==> src/rtl/framebuffer_scanout.sv <==
// framebuffer_scanout: raster-order read master for the framebuffer RAM.
// Walks the RAM with a running address counter, presents VGA-timed pixels
// and active-low syncs one pixel tick behind the counters, and pulses
// frame_start_o for one clock when the scan wraps to (0,0).
// Optional build macro FRAME_BORDER_EN: forces the outermost visible
// pixels of the frame to all-ones without changing addressing or timing.
module framebuffer_scanout #(
  parameter int ADDR_WIDTH = 19,
  parameter int DATA_WIDTH = 8,
  parameter int H_ACTIVE   = 640,
  parameter int H_FP       = 16,
  parameter int H_SYNC     = 96,
  parameter int H_BP       = 48,
  parameter int V_ACTIVE   = 480,
  parameter int V_FP       = 10,
  parameter int V_SYNC     = 2,
  parameter int V_BP       = 33
) (
  input  logic                  clk_i,
  input  logic                  reset_i,
  input  logic                  pixel_tick_i,
  output logic [ADDR_WIDTH-1:0] rd_address_o,
  input  logic [DATA_WIDTH-1:0] rd_data_i,
  output logic [DATA_WIDTH-1:0] pixel_o,
  output logic                  video_en_o,
  output logic                  hsync_o,
  output logic                  vsync_o,
  output logic                  frame_start_o
);

  localparam int H_TOTAL = H_ACTIVE + H_FP + H_SYNC + H_BP;
  localparam int V_TOTAL = V_ACTIVE + V_FP + V_SYNC + V_BP;
  localparam int HW      = $clog2(H_TOTAL);
  localparam int VW      = $clog2(V_TOTAL);

  localparam logic [HW-1:0] H_ACT_C  = HW'(H_ACTIVE);
  localparam logic [HW-1:0] H_LAST_C = HW'(H_TOTAL - 1);
  localparam logic [HW-1:0] H_SYNC_S = HW'(H_ACTIVE + H_FP);
  localparam logic [HW-1:0] H_SYNC_E = HW'(H_ACTIVE + H_FP + H_SYNC);
  localparam logic [VW-1:0] V_ACT_C  = VW'(V_ACTIVE);
  localparam logic [VW-1:0] V_LAST_C = VW'(V_TOTAL - 1);
  localparam logic [VW-1:0] V_SYNC_S = VW'(V_ACTIVE + V_FP);
  localparam logic [VW-1:0] V_SYNC_E = VW'(V_ACTIVE + V_FP + V_SYNC);

  // Address of the last visible pixel; the running address wraps after it.
  localparam logic [ADDR_WIDTH-1:0] ADDR_LAST = ADDR_WIDTH'(H_ACTIVE * V_ACTIVE - 1);

`ifdef FRAME_BORDER_EN
  localparam logic [HW-1:0] H_ACT_LAST = HW'(H_ACTIVE - 1);
  localparam logic [VW-1:0] V_ACT_LAST = VW'(V_ACTIVE - 1);
`endif

  logic [HW-1:0]         hcount_q, hcount_d;
  logic [VW-1:0]         vcount_q, vcount_d;
  logic [ADDR_WIDTH-1:0] addr_q, addr_d;
  logic [DATA_WIDTH-1:0] pixel_q, pixel_d;
  logic                  video_en_q, video_en_d;
  logic                  hsync_q, hsync_d;
  logic                  vsync_q, vsync_d;
  logic                  frame_start_q, frame_start_d;

  logic                  active;
  logic                  h_sync_on;
  logic                  v_sync_on;
  logic                  at_frame_end;
  logic [DATA_WIDTH-1:0] src_pixel;

  // Decode the current scan position: visibility, sync windows, pixel source.
  always_comb begin
    active       = (hcount_q < H_ACT_C) && (vcount_q < V_ACT_C);
    h_sync_on    = (hcount_q >= H_SYNC_S) && (hcount_q < H_SYNC_E);
    v_sync_on    = (vcount_q >= V_SYNC_S) && (vcount_q < V_SYNC_E);
    at_frame_end = (hcount_q == H_LAST_C) && (vcount_q == V_LAST_C);
`ifdef FRAME_BORDER_EN
    if ((hcount_q == '0) || (hcount_q == H_ACT_LAST) ||
        (vcount_q == '0) || (vcount_q == V_ACT_LAST)) begin
      src_pixel = '1;
    end else begin
      src_pixel = rd_data_i;
    end
`else
    src_pixel = rd_data_i;
`endif
  end

  // On each pixel tick advance the counters and address, and capture the
  // outputs for the position being left; between ticks everything holds.
  always_comb begin
    hcount_d      = hcount_q;
    vcount_d      = vcount_q;
    addr_d        = addr_q;
    pixel_d       = pixel_q;
    video_en_d    = video_en_q;
    hsync_d       = hsync_q;
    vsync_d       = vsync_q;
    frame_start_d = 1'b0;
    if (pixel_tick_i) begin
      if (hcount_q == H_LAST_C) begin
        hcount_d = '0;
        vcount_d = (vcount_q == V_LAST_C) ? '0 : vcount_q + VW'(1);
      end else begin
        hcount_d = hcount_q + HW'(1);
      end
      // The address only moves across visible pixels, so it lands on the
      // next line start during blanking and equals v*H_ACTIVE+h when visible.
      if (active) begin
        addr_d = (addr_q == ADDR_LAST) ? '0 : addr_q + ADDR_WIDTH'(1);
      end
      // rd_data_i is valid here: the address has been stable since the
      // previous tick, which is at least two clocks back.
      video_en_d    = active;
      pixel_d       = active ? src_pixel : '0;
      hsync_d       = ~h_sync_on;
      vsync_d       = ~v_sync_on;
      frame_start_d = at_frame_end;
    end
  end

  // State and output registers with asynchronous reset to the idle/blank state.
  always_ff @(posedge clk_i or posedge reset_i) begin
    if (reset_i) begin
      hcount_q      <= '0;
      vcount_q      <= '0;
      addr_q        <= '0;
      pixel_q       <= '0;
      video_en_q    <= 1'b0;
      hsync_q       <= 1'b1;
      vsync_q       <= 1'b1;
      frame_start_q <= 1'b0;
    end else begin
      hcount_q      <= hcount_d;
      vcount_q      <= vcount_d;
      addr_q        <= addr_d;
      pixel_q       <= pixel_d;
      video_en_q    <= video_en_d;
      hsync_q       <= hsync_d;
      vsync_q       <= vsync_d;
      frame_start_q <= frame_start_d;
    end
  end

  assign rd_address_o  = addr_q;
  assign pixel_o       = pixel_q;
  assign video_en_o    = video_en_q;
  assign hsync_o       = hsync_q;
  assign vsync_o       = vsync_q;
  assign frame_start_o = frame_start_q;

endmodule

==> config.mk <==
export PLATFORM = ihp-sg13g2
export DESIGN_NAME = framebuffer_scanout
export DESIGN_NICKNAME = d
export VERILOG_FILES = /design/src/rtl/framebuffer_scanout.sv
export SDC_FILE = /design/constraint.sdc
export NUM_CORES = 1
export LEC_CHECK = 0
export ABC_AREA = 1
export BUFFER_PORTS_ARGS = -buffer_cell sg13g2_buf_2
export CAP_MARGIN = 20
export CORE_UTILIZATION = 60
export DETAILED_ROUTE_END_ITERATION = 16
export PLACE_DENSITY = 0.87
export REMOVE_ABC_BUFFERS = 1
export SETUP_SLACK_MARGIN = 0.2
export SLEW_MARGIN = 20
export SYNTH_ARGS = -nofsm -noshare
export SYNTH_HDL_FRONTEND = slang
export SYNTH_SLANG_ARGS = --single-unit
==> constraint.sdc <==
create_clock -name clk_i -period 4.5 [get_ports clk_i]
set_clock_uncertainty 0.2 [all_clocks]
set_input_delay 0.45 -clock clk_i [delete_from_list [all_inputs] [get_ports clk_i]]
set_output_delay 0.45 -clock clk_i [all_outputs]
set_load 0.03 [all_outputs]
# Word level (Yosys, flattened, before mapping)
# Cells that the tools add are included.
# W data, S select, Z words.
word_totals:
  reg_bits: 51
  latch_bits: 0
  ram_bits: 0
  rom_bits: 0
  input_bits: 11
  word_cells: 33
  mem_count: 0
classes:
  add_sub_neg: 3
  n_mul: 0
  div: 0
  n_lt_le_gt_ge: 6
  n_eq_ne: 3
  shifts: 0
  n_mux: 5
  bitwise_logic: 2
  n_reduce_logical: 6
op_table:
  columns: ["cell", "n"]
  rows:
  - ["$add A10 B1 Y10 const B", 2]
  - ["$eq A10 B10 Y1 const B", 2]
  - ["$lt A10 B10 Y1 const B", 2]
  - ["$lt A10 B9 Y1 const B", 2]
  - ["$mux W10", 2]
  - ["$add A19 B1 Y19 const B", 1]
  - ["$eq A19 B19 Y1 const B", 1]
  - ["$mux W19", 1]
  - ["$ge A10 B10 Y1 const B", 1]
  - ["$ge A10 B9 Y1 const B", 1]
  - ["$mux W8", 1]
  - ["$logic_and A1 B1 Y1", 4]
  - ["$reduce_and A2 Y1", 2]
  - ["$not A1 Y1", 2]
  - ["$mux W1", 1]

# Longest topological paths before layout
logic_depth:
  word_depth: 3
  depth_mapped: 12
  depth_no_buf: 11

# Least setup slack after synthesis
# Ideal clock, no wire load.
synth_path:
  kind: "input to register"
  from: "input port pixel_tick_i"
  to: "register vcount_q[7]"
  setup_ps: 116
  t_arrival_ps: 1376
  t_required_ps: 4184
  setup_slack_ps: 2808
  path_stages: 12
  path_cell_list: "buf_8 -> inv_4 -> nor2_2 -> nand2_2 -> nor2_2 -> nand2_2 -> inv_4 -> nand3_1 -> nor2_2 -> nand3_1 -> o21ai_1 -> and2_1"
synth_between:
  elab_chain_len: 1
synth_lines:
  columns: ["item", "line_no", "source"]
  rows:
  - ["start: declaration", "21", "input logic pixel_tick_i,"]
  - ["$reduce_and A2 Y1 (no source line)", null, null]
  - ["end signal: assignment", "132", "vcount_q <= vcount_d;"]
  - ["end: declaration", "54", "logic [VW-1:0] vcount_q, vcount_d;"]
# Every way passes these cells.
# A chain may end at the register's enable or synchronous reset.

# Final worst setup path
layout_path:
  from: "input port pixel_tick_i"
  to: "register addr_q[15], in the netlist rd_address_o[15]"
layout_between:
  elab_chain_len: 1
layout_lines:
  columns: ["item", "line_no", "source"]
  rows:
  - ["$reduce_and A2 Y1 (no source line)", null, null]
  - ["end signal: assignment", "133", "addr_q <= addr_d;"]
  - ["end: declaration", "55", "logic [ADDR_WIDTH-1:0] addr_q, addr_d;"]
# Every way passes these cells.

==> results.cfg <==
[run_status]
run_status = completed

[power]
internal_power_w = 0.000834
cellPowerDensity_nw_per_um2 = 222
power.switching_w = 0.000221
power.ir.vdd_worst_mv = 2.37
p_leak_nw = 145
seq_power_share_pct = 69.7
clockPowerShare_pct = 16.2
p_sw_share_pct = 20.9
combPwrFrac_pct = 14.1

[clock_network]
tritoncts = built
postCtsSetupBuffers = 0
cts_htree_levels = 3
cts.root.buffer_cell = sg13g2_buf_4
cts-buffers-inserted = 9
clk-insertion-delay-late_ps = 220
numClockSinks = 51
cts.reportedPaths.clkPinSlew_ps = 50
cts_buffer_depth = 2
post_cts_hold_buffer_count = 0
cts_resized = 0

[worst_setup_path]
worst_path_max_delay_cell = sg13g2_nand4_1
worst_ep_required_time_ps = 4410
cp_cell_sequence = buf_2 > buf_1 > nand4_1 > nor3_1 > nand4_1 > nor3_2 > nand2_1 > nand2_1 > nor2b_1
worst_case_register_to_register_setup_slack_ps = 2840
critical_path_source = pixel_tick_i
critPathMaxFanout = 6
criticalPathCategory = in -> reg
worst_r2r_path_depth = 9
critPathCaptureType = flip-flop
crit-reg2reg-launch = rd_address_o[0]$_DFFE_PP0P_
max_stage_delay_ps = 260
regToRegEndpoint = rd_address_o[15]$_DFFE_PP0P_
crit_buf_inv = 2
cpLargestDelayFamily = simple AND/OR/NAND/NOR gates
critical_path_startpoint_category = input pin
cp.depth = 9
crit_arrival_ps = 1710

[yosys]
synth_area_um2 = 4170
yosys_warnings = 1
synth-seq-area-share_pct = 59.8
synth.lib_cells_used.distinct = 24
synth-main-ff-cell = sg13g2_dfrbpq_1
ys_top_cells_by_area = sg13g2_dfrbpq_1 60%, sg13g2_xnor2_1 5.2%, sg13g2_nand2_1 4.7%, sg13g2_inv_1 4.4%, sg13g2_o21ai_1 3.3%
synth.top_cells.by_count = 51 x sg13g2_dfrbpq_1, 34 x sg13g2_inv_1, 27 x sg13g2_nand2_1
ys_seq_elements = 51
synthesis.instances = 235
netlist.top_cell.by_area = sg13g2_dfrbpq_1
synthMostInstantiatedCell = sg13g2_dfrbpq_1
postSynthAreaPerCell_um2 = 17.8
post-synth-top-area-fraction_pct = 59.8

[placement]
io_buffers = 41
dp_slack_ps = 2470
dpl.hpwl_mm = 5.09
placed_cells = 284
gp_routability_congestion = 0.466

[layout]
drive_gt1_share_pct = 20.8
fin_nets = 306
final-instance-count-excl-fill = 298
finalCoreUtilization_pct = 72.0
areaGrowthSynthToFinish_pct = 13.7
antennaDiodeCount = 0

[die]
rows = 21
die_height_um = 118
floorplan.core_area_um2 = 6590
floorplan.initialDensity_pct = 63.3
tapcell.inserted = 0
floorplan.die_area_um2 = 14000
io-pin-count = 42
die_width_um = 118

[min_path]
hold-path-cell-count = 1
holdPathEnd = hcount_q[4]$_DFFE_PP0P_
hold_path_startpoint = hcount_q[4]$_DFFE_PP0P_
hold_class = reg -> reg

[global_routing]
grt_util_all_layers_pct = 6.82
number_of_antenna_violations_at_the_first_check_in_global_routing = 0
grt_pass1_vias = 1799
total_overflow_reported_by_the_global_router = 0
grt_max_degree = 9
grt_first_pass_wirelength_mm = 10.7

[timing]
slew_viol_final = 0
setup_tns_ps = 0
drv_fanout = 0
finalHoldWorstSlack_ps = 87.5
hold_viol = 0
final_number_of_setup_violating_endpoints = 0
tightestPinTransition_ps = 384
finalWorstSetupSlack_ps = 2700
unrepaired_setup_endpoints_after_global_routing = false
worst_slew_margin_rel_pct = 84.7
post_layout_min_period_ps = 1800
timing.final.crit_share_pct = 40.0
fmax_mhz = 555

[run]
drv.max_cap_violation_count = 0

[route]
via_count = 1723
drt_drc_violations_left = 0
detail_route.wirelength_mm = 6.45
detail_route.vias_per_cell = 5.78
final_antenna_net_count = 0
detailedRoute.firstIterationViolations = 101
dr.pass1.iters = 4
wl_per_cell_um = 21.6
==> power by group through the flow <==
stage | Combinational (W) | Sequential (W) | Clock, W
detailed placement | 0.000150 | 0.000744 | 0
CTS | 0.000151 | 0.000736 | 0.000175
global route | 0.000165 | 0.000741 | 0.000192
finish | 0.000149 | 0.000735 | 0.000171
global placement | 0.000147 | 0.000741 | 0
floorplan | 0.0000633 | 0.000774 | 0
==> kinds of logic after synthesis <==
logic type / synth area share [%]
buf+inv: 5.87
flops: 59.8
compound gates: 5.08
xor+xnor: 8.34
simple gates: 20.9
==> area by class of cell <==
type                            instances  area [um^2]
Multi-Input combinational cell        145         1430
Timing Repair Buffer                   52          452
Fill cell                             282         1850
Clock buffer                            9          131
Sequential cell                        51         2500
Clock inverter                          5         27.2
Inverter                               36          207
==> per-stage QoR <==
step / instance area [um^2] / power [W]
after CTS: 4750 / 0.00106
after global placement: 4590 / 0.000888
after floorplan: 4140 / 0.000837
after detailed placement: 4590 / 0.000893
final: 4750 / 0.00106
after global routing: 4750 / 0.00110
==> placed cells by master (no fill, tap or decap) <==
master	count
sg13g2_dfrbpq_1	51
sg13g2_buf_2	41
sg13g2_inv_1	39
sg13g2_nand2_1	27
sg13g2_nor2_1	16
sg13g2_xnor2_1	15
sg13g2_o21ai_1	15
sg13g2_nor3_1	12
sg13g2_buf_1	11
sg13g2_nand3_1	9
sg13g2_xor2_1	9
sg13g2_buf_4	9
sg13g2_nand4_1	8
sg13g2_a21oi_1	7
sg13g2_nor2b_1	6
sg13g2_nor2_2	4
sg13g2_nor4_1	3
sg13g2_and2_1	3
sg13g2_inv_4	2
sg13g2_nand2_2	2
sg13g2_and3_1	2
sg13g2_nor3_2	2
sg13g2_nor2b_2	2
sg13g2_nand2b_1	2
sg13g2_a21o_1	1
==> how the worst max path moves through the flow <==
stage,end
after floorplan,frame_start_o$_DFF_PP0_
after global routing,vcount_q[9]$_DFFE_PP0P_
after CTS,rd_address_o[15]$_DFFE_PP0P_
after detailed placement,rd_address_o[15]$_DFFE_PP0P_
after global placement,vcount_q[7]$_DFFE_PP0P_
final,rd_address_o[15]$_DFFE_PP0P_
==> state kept, by name, summed over array words and instances (netlist names) <==
signal         cells
vcount_q          10
vsync_o            1
frame_start_o      1
hsync_o            1
video_en_o         1
rd_address_o      19
hcount_q          10
pixel_o            8
==> metal layers <==
layer	track usage, %	wire length (um)
Metal4	0	129
Metal5	0	0
Metal3	10.7	2950
Metal2	17.4	3370
Note: power is estimated with default switching activity, not from simulation.
